This design was run with a modified .lib file in place of the original IHP SG13G2 PDK's. Gate delays, capacitances and power were changed (see the excerpt below), so these are not the results of the original IHP SG13G2. The PDK's .lef, .gds and wire RC files are unchanged.

[src/rtl/fifo_stream_reader.sv]
// Read-side master for a synchronous FIFO with 1-cycle read latency, re-presenting
// the words as a valid/ready stream through a 2-entry skid buffer.
module fifo_stream_reader #(
  parameter int WIDTH       = 1,
  parameter int COUNT_WIDTH = 16
) (
  input  logic                   i_clk,
  input  logic                   i_rst,
  output logic                   o_fifo_ren,
  input  logic [WIDTH-1:0]       i_fifo_rdata,
  input  logic                   i_fifo_empty,
  input  logic                   i_enable,
  output logic                   o_valid,
  output logic [WIDTH-1:0]       o_data,
  input  logic                   i_ready,
  output logic [COUNT_WIDTH-1:0] o_count,
  output logic                   o_idle
);

  typedef enum logic [1:0] {EMPTY = 2'd0, ONE = 2'd1, TWO = 2'd2} occ_e;

  occ_e                   state_q, state_d;
  logic                   inf_q, inf_d;
  logic [WIDTH-1:0]       head_q, head_d;
  logic [WIDTH-1:0]       tail_q, tail_d;
  logic [COUNT_WIDTH-1:0] count_q, count_d;
  logic [1:0]             occ_s;
  logic [1:0]             level_s;
  logic                   pop_s;
  logic                   ren_s;

  // State register: occupancy, in-flight flag, buffer entries and delivery counter.
  always_ff @(posedge i_clk or negedge i_rst) begin
    if (!i_rst) begin
      state_q <= EMPTY;
      inf_q   <= 1'b0;
      head_q  <= {WIDTH{1'b0}};
      tail_q  <= {WIDTH{1'b0}};
      count_q <= {COUNT_WIDTH{1'b0}};
    end else begin
      state_q <= state_d;
      inf_q   <= inf_d;
      head_q  <= head_d;
      tail_q  <= tail_d;
      count_q <= count_d;
    end
  end

  // Occupancy after this edge; ren may only fire while that stays below two.
  assign occ_s   = state_q;
  assign pop_s   = (state_q != EMPTY) && i_ready;
  assign level_s = occ_s + {1'b0, inf_q} - {1'b0, pop_s};
  assign ren_s   = i_rst && i_enable && !i_fifo_empty && (level_s < 2'd2);

  // Next-state: pop advances the head, an arriving word is appended behind it.
  always_comb begin
    head_d  = head_q;
    tail_d  = tail_q;
    inf_d   = ren_s;
    count_d = pop_s ? (count_q + {{(COUNT_WIDTH-1){1'b0}}, 1'b1}) : count_q;
    case ({pop_s, inf_q})
      2'b01: begin
        if (state_q == EMPTY) begin
          head_d = i_fifo_rdata;
        end else begin
          tail_d = i_fifo_rdata;
        end
      end
      2'b10: begin
        if (state_q == TWO) begin
          head_d = tail_q;
        end else begin
          head_d = head_q;
        end
      end
      2'b11: begin
        if (state_q == TWO) begin
          head_d = tail_q;
          tail_d = i_fifo_rdata;
        end else begin
          head_d = i_fifo_rdata;
        end
      end
      default: begin
        head_d = head_q;
      end
    endcase
    case (level_s)
      2'd0:    state_d = EMPTY;
      2'd1:    state_d = ONE;
      default: state_d = TWO;
    endcase
  end

  // Outputs decoded from registered state; only ren is combinational.
  always_comb begin
    o_fifo_ren = ren_s;
    o_valid    = (state_q != EMPTY);
    o_data     = head_q;
    o_count    = count_q;
    o_idle     = (state_q == EMPTY) && !inf_q;
  end

  fifo_stream_reader_chk u_chk (
    .i_clk  (i_clk),
    .i_rst  (i_rst),
    .inf_i  (inf_q),
    .occ_i  (occ_s),
    .pop_i  (pop_s)
  );

endmodule

// Checker: an arrival into a full buffer without a simultaneous pop would lose data.
module fifo_stream_reader_chk (
  input logic       i_clk,
  input logic       i_rst,
  input logic       inf_i,
  input logic [1:0] occ_i,
  input logic       pop_i
);

  // Overflow check sampled on every active edge outside reset.
  always @(posedge i_clk) begin
    if (i_rst) begin
      assert (!(inf_i && (occ_i == 2'd2) && !pop_i))
        else $error("buffer overflow: arrival with occ=2 and no pop");
    end
  end

endmodule

[config.mk]
export PLATFORM = ihp-sg13g2
export DESIGN_NAME = fifo_stream_reader
export DESIGN_NICKNAME = d
export VERILOG_FILES = /design/src/rtl/fifo_stream_reader.sv
export SDC_FILE = /design/constraint.sdc
export NUM_CORES = 1
export LEC_CHECK = 0
export ABC_CLOCK_PERIOD_IN_PS = 880
export BUFFER_PORTS_ARGS = -buffer_cell sg13g2_buf_2
export CAP_MARGIN = 30
export CORE_MARGIN = 30
export CORE_UTILIZATION = 46
export CTS_BUF_LIST = sg13g2_buf_4 sg13g2_buf_8
export CTS_CLUSTER_SIZE = 8
export DETAILED_ROUTE_END_ITERATION = 8
export GPL_TIMING_DRIVEN = 0
export LIB_FILES = /design/modified/sg13g2_stdcell_typ_1p20V_25C.lib
export PLACE_DENSITY_LB_ADDON = 0.3
export SLEW_MARGIN = 20
export SYNTH_ARGS = -nofsm -noshare
export SYNTH_HDL_FRONTEND = slang
export SYNTH_SLANG_ARGS = --single-unit
[constraint.sdc]
create_clock -name i_clk -period 0.88 [get_ports i_clk]
set_input_delay 0.264 -clock i_clk [delete_from_list [all_inputs] [get_ports i_clk]]
set_output_delay 0.264 -clock i_clk [all_outputs]
set_load 0.05 [all_outputs]
[ihp-sg13g2_excerpts/config.mk]
# Excerpt of ihp-sg13g2/config.mk
# A value set with ?= is a default, which the design's own settings replace.
export DONT_USE_CELLS += \
sg13g2_lgcp_1 \
sg13g2_sighold \
sg13g2_slgcp_1 \
sg13g2_dfrbp_2
export IO_PLACER_V ?= Metal2
export IO_PLACER_H ?= Metal3
export MIN_ROUTING_LAYER    ?= Metal2
export MAX_ROUTING_LAYER    ?= Metal5
[ihp-sg13g2_excerpts/tech.lef]
# Excerpt of ihp-sg13g2/lef/sg13g2_tech.lef
LAYER Metal1
  TYPE ROUTING ;
  DIRECTION HORIZONTAL ;
  PITCH 0.42 ;
  WIDTH 0.16 ;
END Metal1
LAYER Metal2
  TYPE ROUTING ;
  DIRECTION VERTICAL ;
  PITCH 0.48 ;
  WIDTH 0.20 ;
END Metal2
LAYER Metal3
  TYPE ROUTING ;
  DIRECTION HORIZONTAL ;
  PITCH 0.42 ;
  WIDTH 0.20 ;
END Metal3
LAYER Metal4
  TYPE ROUTING ;
  DIRECTION VERTICAL ;
  PITCH 0.48 ;
  WIDTH 0.20 ;
END Metal4
LAYER Metal5
  TYPE ROUTING ;
  DIRECTION HORIZONTAL ;
  PITCH 0.42 ;
  WIDTH 0.20 ;
END Metal5
# Excerpt of ihp-sg13g2/lef/sg13g2_stdcell.lef
SITE CoreSite
  CLASS CORE ;
  SIZE 0.48 BY 3.78 ;
END CoreSite
[ihp-sg13g2_excerpts/setRC.tcl]
# Excerpt of ihp-sg13g2/setRC.tcl
# kohm/um and pF/um, for estimates until the routed wires are extracted.
set_layer_rc -layer Metal2 -resistance 2.53519E-03 -capacitance 1.69121E-04
set_layer_rc -layer Metal3 -resistance 1.54329E-03 -capacitance 1.82832E-04
set_layer_rc -layer Metal4 -resistance 6.31424E-04 -capacitance 1.66454E-04
set_layer_rc -layer Metal5 -resistance 6.84051E-04 -capacitance 8.57431E-05
set_wire_rc -signal -resistance 2.07259E-03 -capacitance 1.73072E-04
set_wire_rc -clock -resistance 2.48603E-03 -capacitance 1.44812E-04
[ihp-sg13g2_excerpts/modified/cells.lib]
/* modified .lib (not the original values) */
/* Excerpt of the modified library that the flow read. It holds, for a selection of cell families,
   the type with the most total area after synthesis of run 1. It also covers part of the worst
   setup path after synthesis of run 1. Some of that path's arcs have their delay table, with only
   the index points near the path's slews and loads. Further tables are examples, with their first
   few index points only. Other cells, attributes and tables are omitted. */
/* /design/modified/sg13g2_stdcell_typ_1p20V_25C.lib (modified) */
library (sg13g2_stdcell_typ_1p20V_25C) {
  delay_model : table_lookup;
  capacitive_load_unit (1,pf);
  leakage_power_unit : "1pW";
  time_unit : "1ns";
  voltage_unit : "1V";
  nom_voltage : 1.2;
  power_lut_template (POWER_7x7ds1) {
    variable_1 : input_transition_time;
    variable_2 : total_output_net_capacitance;
  }
  lu_table_template (TIMING_DELAY_7x7ds1) {
    variable_1 : input_net_transition;
    variable_2 : total_output_net_capacitance;
  }
  power_lut_template (passive_POWER_7x1ds1) {
    variable_1 : input_transition_time;
  }
  cell (sg13g2_a21oi_1) {
    area : 9.072;
    cell_leakage_power : 149.965;
    pin (Y) {
      direction : "output";
      function : "!((A1*A2)+B1)";
      max_capacitance : 0.3;
      timing () {
        related_pin : "A1";
        timing_sense : negative_unate;
        timing_type : combinational;
        cell_rise (TIMING_DELAY_7x7ds1) {
          index_1 ("0.0186, 0.0966");
          index_2 ("0.001, 0.0234");
          values ( \
            "0.0469102, 0.178703", \
            "0.0726478, 0.211162" \
          );
        }
      }
    }
    pin (A1) {
      direction : "input";
      capacitance : 0.00277281;
    }
    pin (A2) {
      direction : "input";
      capacitance : 0.00280553;
    }
    pin (B1) {
      direction : "input";
      capacitance : 0.00264803;
    }
  }
  cell (sg13g2_and2_1) {
    area : 9.072;
    cell_leakage_power : 114.216;
    pin (X) {
      direction : "output";
      function : "(A*B)";
      max_capacitance : 0.3;
    }
    pin (A) {
      direction : "input";
      capacitance : 0.00170352;
    }
    pin (B) {
      direction : "input";
      capacitance : 0.0016992;
    }
  }
  cell (sg13g2_and4_1) {
    area : 14.5152;
    pin (X) {
      direction : "output";
      function : "(A*B*C*D)";
      max_capacitance : 0.3;
      timing () {
        related_pin : "C";
        timing_sense : positive_unate;
        timing_type : combinational;
        cell_rise (TIMING_DELAY_7x7ds1) {
          index_1 ("0.0186, 0.0966, 0.174");
          index_2 ("0.001, 0.0234");
          values ( \
            "0.104471, 0.168547", \
            "0.126268, 0.190567", \
            "0.142882, 0.208064" \
          );
        }
      }
    }
    pin (A) {
      direction : "input";
      capacitance : 0.00158775;
    }
    pin (B) {
      direction : "input";
      capacitance : 0.00167218;
    }
    pin (C) {
      direction : "input";
      capacitance : 0.0016691;
    }
    pin (D) {
      direction : "input";
      capacitance : 0.00167443;
    }
  }
  cell (sg13g2_buf_8) {
    area : 23.5872;
    cell_leakage_power : 512.591;
    pin (X) {
      direction : "output";
      function : "A";
      max_capacitance : 2.4;
      timing () {
        related_pin : "A";
        timing_sense : positive_unate;
        timing_type : combinational;
        cell_rise (TIMING_DELAY_7x7ds1) {
          index_1 ("0.0186, 0.0966, 0.174");
          index_2 ("0.001, 0.1872");
          values ( \
            "0.0525182, 0.120988", \
            "0.0880578, 0.157633", \
            "0.111179, 0.182601" \
          );
        }
      }
    }
    pin (A) {
      direction : "input";
      capacitance : 0.00848012;
    }
  }
  cell (sg13g2_dfrbpq_1) {
    area : 48.9888;
    cell_leakage_power : 704.512;
    pin (Q) {
      direction : "output";
      function : "IQ";
      max_capacitance : 0.3;
      timing () {
        related_pin : "CLK";
        timing_sense : non_unate;
        timing_type : rising_edge;
        cell_rise (TIMING_DELAY_7x7ds1) {
          index_1 ("0.0186, 0.0966");
          index_2 ("0.001, 0.0234");
          values ( \
            "0.121923, 0.172814", \
            "0.151229, 0.202568" \
          );
        }
      }
    }
    pin (CLK) {
      direction : "input";
      capacitance : 0.00243732;
      internal_power () {
        rise_power (passive_POWER_7x1ds1) {
          index_1 ("0.0186, 0.0966");
          values ( \
            "0.00961072, 0.00927463" \
          );
        }
      }
    }
    pin (D) {
      direction : "input";
      capacitance : 0.00124927;
    }
    pin (RESET_B) {
      direction : "input";
      capacitance : 0.00447626;
    }
    ff (IQ,IQN) {
      clear : "RESET_B'";
      clocked_on : "CLK";
      next_state : "D";
    }
  }
  cell (sg13g2_inv_1) {
    area : 5.4432;
    cell_leakage_power : 61.7431;
    pin (Y) {
      direction : "output";
      function : "!(A)";
      max_capacitance : 0.3;
      timing () {
        related_pin : "A";
        timing_sense : negative_unate;
        timing_type : combinational;
        cell_rise (TIMING_DELAY_7x7ds1) {
          index_1 ("0.0186, 0.0966");
          index_2 ("0.001, 0.0234");
          values ( \
            "0.0207703, 0.0857459", \
            "0.0402317, 0.128653" \
          );
        }
      }
    }
    pin (A) {
      direction : "input";
      capacitance : 0.00203589;
    }
  }
  cell (sg13g2_mux2_1) {
    area : 18.144;
    cell_leakage_power : 229.095;
    pin (X) {
      direction : "output";
      function : "(!S*A0)+(S*A1)";
      max_capacitance : 0.3;
      timing () {
        related_pin : "A0";
        timing_sense : positive_unate;
        timing_type : combinational;
        cell_rise (TIMING_DELAY_7x7ds1) {
          index_1 ("0.0186, 0.0966");
          index_2 ("0.001, 0.0234");
          values ( \
            "0.0466575, 0.0883638", \
            "0.0676308, 0.109534" \
          );
        }
      }
    }
    pin (A0) {
      direction : "input";
      capacitance : 0.002002;
    }
    pin (A1) {
      direction : "input";
      capacitance : 0.00207692;
    }
    pin (S) {
      direction : "input";
      capacitance : 0.00363622;
    }
  }
  cell (sg13g2_nand3_1) {
    area : 9.072;
    cell_leakage_power : 87.1848;
    pin (Y) {
      direction : "output";
      function : "!(A*B*C)";
      max_capacitance : 0.3;
      timing () {
        related_pin : "A";
        timing_sense : negative_unate;
        timing_type : combinational;
        cell_rise (TIMING_DELAY_7x7ds1) {
          index_1 ("0.0186, 0.0966");
          index_2 ("0.001, 0.0234, 0.039");
          values ( \
            "0.0171645, 0.0598894, 0.0888594", \
            "0.0330271, 0.0886866, 0.118588" \
          );
        }
      }
      internal_power () {
        related_pin : "C";
        rise_power (POWER_7x7ds1) {
          index_1 ("0.0186, 0.0966, 0.174");
          index_2 ("0.001, 0.0234, 0.039");
          values ( \
            "0.00302688, 0.00304222, 0.00299124", \
            "0.00275363, 0.0029049, 0.00289744", \
            "0.00283071, 0.00283231, 0.00287322" \
          );
        }
      }
    }
    pin (A) {
      direction : "input";
      capacitance : 0.00264939;
    }
    pin (B) {
      direction : "input";
      capacitance : 0.00276873;
    }
    pin (C) {
      direction : "input";
      capacitance : 0.00274084;
    }
  }
  cell (sg13g2_nor2_1) {
    area : 7.2576;
    cell_leakage_power : 100.337;
    pin (Y) {
      direction : "output";
      function : "!(A+B)";
      max_capacitance : 0.3;
    }
    pin (A) {
      direction : "input";
      capacitance : 0.00255417;
    }
    pin (B) {
      direction : "input";
      capacitance : 0.00245201;
    }
  }
  cell (sg13g2_nor3_1) {
    area : 9.072;
    pin (Y) {
      direction : "output";
      function : "!(A+B+C)";
      max_capacitance : 0.3;
      timing () {
        related_pin : "A";
        timing_sense : negative_unate;
        timing_type : combinational;
        cell_fall (TIMING_DELAY_7x7ds1) {
          index_1 ("0.0186, 0.0966");
          index_2 ("0.001, 0.0234");
          values ( \
            "0.0175158, 0.0495808", \
            "0.0371736, 0.079174" \
          );
        }
      }
      timing () {
        related_pin : "B";
        timing_sense : negative_unate;
        timing_type : combinational;
        cell_rise (TIMING_DELAY_7x7ds1) {
          index_1 ("0.0186, 0.0966");
          index_2 ("0.0234, 0.039, 0.0648");
          values ( \
            "0.170204, 0.256365, 0.398251", \
            "0.188303, 0.274696, 0.417035" \
          );
        }
      }
    }
    pin (A) {
      direction : "input";
      capacitance : 0.00252922;
    }
    pin (B) {
      direction : "input";
      capacitance : 0.0025387;
    }
    pin (C) {
      direction : "input";
      capacitance : 0.00243496;
    }
  }
  cell (sg13g2_o21ai_1) {
    area : 9.072;
    cell_leakage_power : 121.574;
    pin (Y) {
      direction : "output";
      function : "!((A1+A2)*B1)";
      max_capacitance : 0.3;
      timing () {
        related_pin : "A1";
        timing_sense : negative_unate;
        timing_type : combinational;
        cell_rise (TIMING_DELAY_7x7ds1) {
          index_1 ("0.0186, 0.0966");
          index_2 ("0.001, 0.0234");
          values ( \
            "0.0387681, 0.129704", \
            "0.055302, 0.148499" \
          );
        }
      }
    }
    pin (A1) {
      direction : "input";
      capacitance : 0.00310183;
    }
    pin (A2) {
      direction : "input";
      capacitance : 0.00307335;
    }
    pin (B1) {
      direction : "input";
      capacitance : 0.00295286;
    }
  }
  cell (sg13g2_or2_2) {
    area : 10.8864;
    cell_leakage_power : 129.452;
    pin (X) {
      direction : "output";
      function : "(A+B)";
      max_capacitance : 0.6;
      timing () {
        related_pin : "A";
        timing_sense : positive_unate;
        timing_type : combinational;
        cell_rise (TIMING_DELAY_7x7ds1) {
          index_1 ("0.0186, 0.0966");
          index_2 ("0.001, 0.0468, 0.078");
          values ( \
            "0.0439411, 0.0912034, 0.120015", \
            "0.0713605, 0.11913, 0.14793" \
          );
        }
      }
    }
    pin (A) {
      direction : "input";
      capacitance : 0.00189119;
    }
    pin (B) {
      direction : "input";
      capacitance : 0.0017584;
    }
  }
  cell (sg13g2_xnor2_1) {
    area : 14.5152;
    cell_leakage_power : 151.918;
    pin (Y) {
      direction : "output";
      function : "!(A^B)";
      max_capacitance : 0.3;
      timing () {
        related_pin : "A";
        timing_sense : non_unate;
        timing_type : combinational;
        cell_rise (TIMING_DELAY_7x7ds1) {
          index_1 ("0.0186, 0.0966, 0.174");
          index_2 ("0.001, 0.0234, 0.039");
          values ( \
            "0.0435169, 0.149132, 0.221078", \
            "0.0655502, 0.174866, 0.247103", \
            "0.0792378, 0.197094, 0.269954" \
          );
        }
      }
      internal_power () {
        related_pin : "B";
        rise_power (POWER_7x7ds1) {
          index_1 ("0.0186, 0.0966, 0.174");
          index_2 ("0.001, 0.0234, 0.039");
          values ( \
            "0.00596599, 0.0059412, 0.00580585", \
            "0.0057131, 0.00583134, 0.00580261", \
            "0.00571729, 0.0058418, 0.00580055" \
          );
        }
      }
    }
    pin (A) {
      direction : "input";
      capacitance : 0.00427256;
    }
    pin (B) {
      direction : "input";
      capacitance : 0.00386712;
    }
  }
}
The following results are with the modified .lib, not the original.
Word-level counts from Yosys, hierarchy flattened
Cells that the tools add are included.

Magnitude comparators: 1. Add/subtract/negate cells: 3. Multiplexer cells: 8. Equality and inequality tests: 9. Reduce and logical (&&, ||, !) cells: 14.

Operator list (number): $add A16 B1 Y16 const B (1); $ne A2 B2 Y1 const B (4); $eq A2 B2 Y1 const B (3); $reduce_and A3 Y1 (2); $logic_and A1 B1 Y1 (5); $mux W1 (5); $eq A2 B1 Y1 const B (2); $logic_not A2 Y1 (2); $pmux W2 S2 (1); $reduce_bool A2 Y1 (2); $pmux W1 S3 (1); $reduce_bool A3 Y1 (1); $add A2 B1 Y2 (1); $logic_not A1 Y1 (2); $lt A2 B2 Y1 const B (1); $pmux W1 S2 (1); $sub A2 B1 Y2 (1).

Output and inout bits: 20. Word-level logic and storage cells: 40. Bits of input ports: 6. Flip-flop bits (word level): 21.

Logic depth before layout (Yosys ltp)
Gate-level depths: netlist of run 1.

Word-level depth: 5. Mapped depth: 5. Mapped depth without buffers: 4.

Worst setup path before layout of run 1
No wires, ideal clock.

Path type: input to output. Start: input i_ready. End: output o_fifo_ren. Arrival time: 0.757 ns. Buffers on the path: 0. Slack: -0.141 ns. Stages: 4. Required time: 0.616 ns. Cell sequence: inv_1 > and4_1 > nor3_1 > nor3_1.

Longest elaborated chain between the ends: 4.

RTL lines: from (decl) (RTL line 15) `input logic i_ready,`; $logic_and A1 B1 Y1 (RTL line 51) `assign pop_s = (state_q != EMPTY) && i_ready;`; $sub A2 B1 Y2 (RTL line 52) `assign level_s = occ_s + {1'b0, inf_q} - {1'b0, pop_s};`; $lt A2 B2 Y1 (RTL line 53) `assign ren_s = i_rst && i_enable && !i_fifo_empty && (level_s < 2'd2);`; $logic_and A1 B1 Y1 (RTL line 53); to (decl) (RTL line 9) `output logic o_fifo_ren,`.

Every way passes these cells.

Final worst setup path of run 1
Same ends and word-level chain as after synthesis.

Cells and area after synthesis of run 1, for the excerpt's cell types
Instances and area: dfrbpq_1 (number 21, area 1028.8 µm²); xnor2_1 (number 14, area 203.2 µm²); nand3_1 (number 8, area 72.6 µm²); nor2_1 (number 7, area 50.8 µm²); a21oi_1 (number 4, area 36.3 µm²); o21ai_1 (number 4, area 36.3 µm²); buf_8 (number 1, area 23.6 µm²); and2_1 (number 2, area 18.1 µm²); mux2_1 (number 1, area 18.1 µm²); nor3_1 (number 2, area 18.1 µm²); inv_1 (number 3, area 16.3 µm²); and4_1 (number 1, area 14.5 µm²); or2_2 (number 1, area 10.9 µm²); types not in the excerpt (10) (number 23, area 235.8 µm²); all cells (number 92, area 1783.5 µm²).

Worst setup path after synthesis of run 1, arc by arc
No wires, ideal clock.

Path type: input to output. Arrival at the input port: 0.2640 ns.

Arc by arc: inv_1 (pins A -> Y, edge in and out fall -> rise, slew at the input 0.0000 ns, fanout 3, output load 0.0070 pF, cell delay 0.0320 ns, output arrival 0.2960 ns); and4_1 (pins C -> X, edge in and out rise -> rise, slew at the input 0.0330 ns, fanout 1, output load 0.0025 pF, cell delay 0.1128 ns, output arrival 0.4087 ns); nor3_1 (pins A -> Y, edge in and out rise -> fall, slew at the input 0.0288 ns, fanout 2, output load 0.0038 pF, cell delay 0.0243 ns, output arrival 0.4330 ns); nor3_1 (pins B -> Y, edge in and out fall -> rise, slew at the input 0.0197 ns, fanout 2, output load 0.0512 pF, cell delay 0.3239 ns, output arrival 0.7569 ns).

Arrival time: 0.7569 ns. Required time: 0.6160 ns. Slack: -0.1409 ns.

The following results are with the modified .lib, not the original.
==> results of run 1 <==
## power breakdown
| group | total, uW | switching, uW | internal [uW] |
|---|---|---|---|
| logic | 509 | 333 | 175 |
| registers | 1350 | 70.7 | 1280 |
| clock network | 397 | 193 | 203 |
| total | 2250 | 597 | 1660 |
## worst max-delay path by stage
stage,start,endpoint,slack [ps],cells after the start
after floorplan,i_ready,o_fifo_ren,7,4
after global placement,i_rst,o_fifo_ren,-130,4
after detailed placement,i_rst,o_fifo_ren,-280,6
after CTS,occ_s[0],o_fifo_ren,-100,5
after global routing,occ_s[1],o_fifo_ren,-140,5
final,i_ready,o_fifo_ren,-100,6
## area by class of cell
cell class | instances | area [um2] | share of cell area
flip-flops and latches | 21 | 1030 | 0.437
multi-input cells | 67 | 738 | 0.312
clock buffers | 5 | 72.6 | 0.0307
inverters | 3 | 18.1 | 0.00767
clock inverters | 3 | 16.3 | 0.00691
repair buffers | 47 | 484 | 0.205
## worst max-delay path, cell delays in order
cell    delay [ps]
buf_2           80
inv_2           50
and4_1         120
nor3_2          20
nor3_2          80
buf_8          100
## cell usage in the layout (no fill, tap or decap), types with 2 or more instances in the layout
master    netlist  layout
a21oi_1         4       3
and2_1          2       2
buf_1           0      16
buf_2           0      25
buf_4           0       5
buf_8           1       6
dfrbpq_1       21      18
dfrbpq_2        0       3
inv_1           3       5
nand2_1         8       8
nand2b_1        2       2
nand3_1         8       8
nand4_1         4       4
nor2_1          7       6
nor2b_1         2       2
nor3_2          1       3
o21ai_1         4       4
xnor2_1        14      14
xor2_1          2       2
## per-stage QoR
| stage | instance area [um2] | utilization | hold slack [ps] | setup TNS [ps] |
|---|---|---|---|---|
| detailed placement | 2070 | 0.553 | 206 | -285 |
| CTS | 2340 | 0.626 | 216 | -177 |
| finish | 2360 | 0.631 | 214 | -168 |
| global placement | 2020 | 0.539 | 205 | -134 |
| floorplan | 1790 | - | 208 | 0 |
| global route | 2360 | 0.631 | 223 | -276 |
## state kept, by name (all words and copies together), names as in the netlist
signal / cells
inf_q: 1
o_data: 1
o_count: 16
tail_q: 1
occ_s: 2
## what timing repair did
action / 4_1_cts / 5_1_grt
setup buffers: 13 / 5
setup endpoints to repair: 6 / 10
pin swaps: 3 / 8
gates resized for setup: 21 / 4
## metal layers
metal | vias up | GRT usage
Metal1 | 436 | -
Metal4 | 0 | 0
Metal5 | - | 0
Metal3 | 13 | 0.0559
Metal2 | 352 | 0.0954
## logic make-up (layout without fill, tap and decap cells)
logic type      count (synthesis)  count (layout)  share of synthesized area
compound gates                  9               9                     0.0468
xor+xnor                       16              16                      0.130
buf+inv                         4              58                     0.0224
flops                          21              21                      0.577
mux                             1               1                     0.0102
simple gates                   41              41                      0.214
==> results.toml, run 1 <==
[synthesis]
syn_area_um2 = 1780
synth_area_per_cell_um2 = 19.4
synth-seq-cells = 21
yosysWarnings = 1
synth_common_cells = "21 x dfrbpq_1, 14 x xnor2_1, 8 x nand2_1, 8 x nand3_1, 7 x nor2_1"
synth_top_area_frac = 0.577
synth_area_leaders = "dfrbpq_1 58%, xnor2_1 11%, nand3_1 4.1%, nand2_1 3.3%, nor2_1 2.8%"
syn-num-nets = 98
synthMostInstantiatedCell = "dfrbpq_1"
seq_area_frac_synth = 0.577
synthCells = 92
synth_ff_type = "dfrbpq_1"
ys_types = 23
yosysTopAreaCell = "dfrbpq_1"

[detailed_routing]
wl_metal2_mm = 1.92
top_layer = "Metal4"
avgRoutedWirePerCell_um = 24.5
dr_wl_metal3_mm = 1.56
ant_nets = 0
first_iter_violations = 59
vias = 801
avgViaCountPerCell = 5.49
wl_metal4_um = 108
routed_wl_mm = 3.58
drc = 0
firstDrtPassIters = 4

[floorplan]
die_area_um2 = 14900
core_area_um2 = 3740
die_h_um = 122
rows = 16
initial_core_util = 0.476
tapCellCount = 0
fp.dieW_um = 122
ios = 26

[cells_and_area]
antennaDiodeCount = 0
fin_cells = 146
nFillCells = 188
nets = 151
drive_above_1_share = 0.322
area_delta_synth_final_pct = 32.6

[clock_network]
clockBufferDepth = 2
tritoncts = "done"
clock_latency_ps = 180
cts_sinks = 21
path_clk_slew_ps = 40
root_buffer = "buf_4"
cts_made_buffers = 5
htree_levels = 2
holdBufCountCts = 0

[critical_path]
r2r_cells = 11
path_class = "primary input to output port"
arrival_ps = 720
cp-end-kind = "output port"
rrSetupSlack_ps = -50
startpoint_type = "primary input"
reg2reg_from = "occ_s[1]"
worstPathRequired_ps = 620
r2r-end = "inf_q"
worstPathMaxFanout = 7

[grt]
grt_pass1_wl_mm = 5.64
grt.overflow.total = 0
grt_use_total = 0.0367
grt_max_degree = 9
grt_pass1_vias = 854
grt_antenna_before_repair = 0

[sta]
min_period_ps = 980
setup_viol = 3
skew_ps = 4.00
hold_violations = 0
slew_headroom = 0.923
post-route-period-util = 1.11
drv_slew = 0
rsz0062_at_grt = "true"
clock.fmax_ghz = 1.02
fanout_violations = 0
tightest_slew_ps = 193
final.setup.worst_slack_ps = -100

[place]
place_congestion = 0.506
pre_cts_ws_ps = -282
io_buffers = 25
numPlacedInstances = 124
dp_hpwl_mm = 2.72

[outcome]
failed_checks = "setup timing"
status = "finished with violations"

[worst_hold_path]
holdCritPathClass = "flop to flop"
min_path_cells = 1
hp-start = "o_count[15]"
whs_endpoint = "o_count[15]"

[power_and_ir_drop]
report.power.total_uw = 2250
leakage_uw = 0.122
ir_worst_vdd_mv = 4.73
p_per_area_nw_per_um2 = 953

[run]
cap_violations = 0
(Power assumes the default switching activity.)
==> run 2, diff against run 1 <==
- REMOVE_ABC_BUFFERS: not set -> 1
The following results are with the modified .lib, not the original.
==> run 2 against run 1 <==
The run still ends with setup timing unresolved. Global-route usage is 0.22 points lower. Clock skew about the same. Final cell count is 6.8% lower. Die area is the same. Total power down 0.69%. Register-to-register slack improved by 130 ps. Sequential power barely moved. Clock-buffer cell count is the same. Via count fell by 2.5%. Non-clock buffer count shrank 10. Critical endpoint unchanged. Largest cell class unchanged. Largest power group unchanged. Highest routed layer unchanged.
==> results.toml, run 2 (synthesis gave the netlist of run 1 again) <==
[power_and_ir_drop]
switching_share = 0.269
leakage_uw = 0.125
power_frac_comb = 0.216
p_per_area_nw_per_um2 = 994
pwr-share-seq = 0.602
ir_worst_vdd_mv = 10.2
p_int_uw = 1630
p_switching_uw = 602
clkPwrFrac = 0.182
report.power.total_uw = 2240

[sta]
drv_slew = 0
tightest_slew_ps = 210
rsz0062_at_grt = "true"
slew_headroom = 0.916
skew_ps = 3.74
hold_violations = 0
clock.fmax_ghz = 1.05
holdWs_ps = 212
setup_viol = 1
setup_tns_ps = -75.6
fanout_violations = 0
post-route-period-util = 1.09
final.setup.worst_slack_ps = -75.6
min_period_ps = 956

[detailed_routing]
first_iter_violations = 63
ant_nets = 0
firstDrtPassIters = 4
avgViaCountPerCell = 5.74
vias = 781
avgRoutedWirePerCell_um = 25.9
routed_wl_mm = 3.52
drc = 0

[grt]
grt_pass1_vias = 826
grt_max_degree = 9
grt_pass1_wl_mm = 5.30
grt_antenna_before_repair = 0
grt.overflow.total = 0
grt_use_total = 0.0345

[clock_network]
clock_latency_ps = 180
tritoncts = "done"
htree_levels = 2
clockBufferDepth = 2
cts_sinks = 21
root_buffer = "buf_4"
path_clk_slew_ps = 40
cts_made_buffers = 5

[critical_path]
startpoint_type = "primary input"
worstPathRequired_ps = 620
path_class = "primary input to output port"
cp-end-kind = "output port"
arrival_ps = 690
worstPathMaxFanout = 7

[outcome]
failed_checks = "setup timing"
status = "finished with violations"

[run]
cap_violations = 0

[floorplan]
fp.dieW_um = 122
rows = 16
die_area_um2 = 14900
die_h_um = 122
core_area_um2 = 3740
initial_core_util = 0.476
ios = 26
tapCellCount = 0

[cells_and_area]
largest_reg_flops = 16
final_cell_mix = "21 x buf_2, 18 x dfrbpq_1, 14 x xnor2_1"
drive_above_1_share = 0.309
antennaDiodeCount = 0
fin_cells = 136
final_common_cell = "buf_2"
area_delta_synth_final_pct = 26.1
multi_input_area_um2 = 738
finalInstanceArea_um2 = 2250
nFillCells = 211
seqCellArea_um2 = 1030
nets = 141

[place]
dpl_cell_area_um2 = 2040
io_buffers = 25
dp_hpwl_mm = 2.70
numPlacedInstances = 123
place_congestion = 0.513

[worst_hold_path]
holdCritPathClass = "flop to flop"
run 2: cell count changes in the layout (fill, tap and decap cells not counted):
cell   change
buf_8      -3
buf_2      -4
buf_1      -5
buf_4      +2
run 2: cell type report:
type	count	share of cell area
Clock buffer	5	0.0323
Clock inverter	3	0.00726
Inverter	3	0.00806
Multi-Input combinational cell	67	0.328
Sequential cell	21	0.460
Timing Repair Buffer	37	0.165
run 2: worst max-delay path, stage by stage:
cell and delay (ps):
buf_4 70, inv_2 40, and4_1 120, nor3_2 30, nor3_2 80, buf_8 100
run 2: final timing paths:
| check | start | endpoint | slack, ps | depth (start not counted) |
|---|---|---|---|---|
| max | i_ready | o_fifo_ren | -80 | 6 |
| min | o_count[15] | o_count[15] | 210 | 1 |
| max reg2reg | occ_s[1] | o_count[15] | 80 | 5 |
| min reg2reg | o_count[15] | o_count[15] | 210 | 1 |
| max in group asynchronous | i_rst | o_count[13] | 360 | 2 |
| min in group asynchronous | i_rst | o_count[2] | 260 | 1 |
run 2: repair_timing:
item / CTS / global route
resized for setup: 22 / 3
setup buffers: 6 / 4
setup endpoints to repair: 5 / 3
pin swaps: 4 / 3
hold buffers: 0 / 0
run 2: metrics by stage:
stage          setup slack (ps)   util
2_1_floorplan              -141      -
3_3_place_gp               -150  0.531
3_5_place_dp               -286  0.544
4_1_cts                   -89.7  0.610
5_1_grt                    -104  0.601
6_report                  -75.6  0.601
run 2: power groups by stage:
| stage | Sequential, uW | Clock, uW | Combinational [uW] |
|---|---|---|---|
| floorplan | 1520 | 0 | 132 |
| global placement | 1350 | 0 | 442 |
| detailed placement | 1350 | 0 | 468 |
| CTS | 1340 | 416 | 513 |
| global route | 1360 | 457 | 521 |
| finish | 1350 | 407 | 484 |
run 2: layer usage:
layer	track usage	share of wire	wire, um	vias up
Metal1	-	-	-	421
Metal2	0.0876	0.56	1950	354
Metal3	0.0542	0.44	1550	6
Metal4	0	0.0028	10	0
Metal5	0	0	0	-
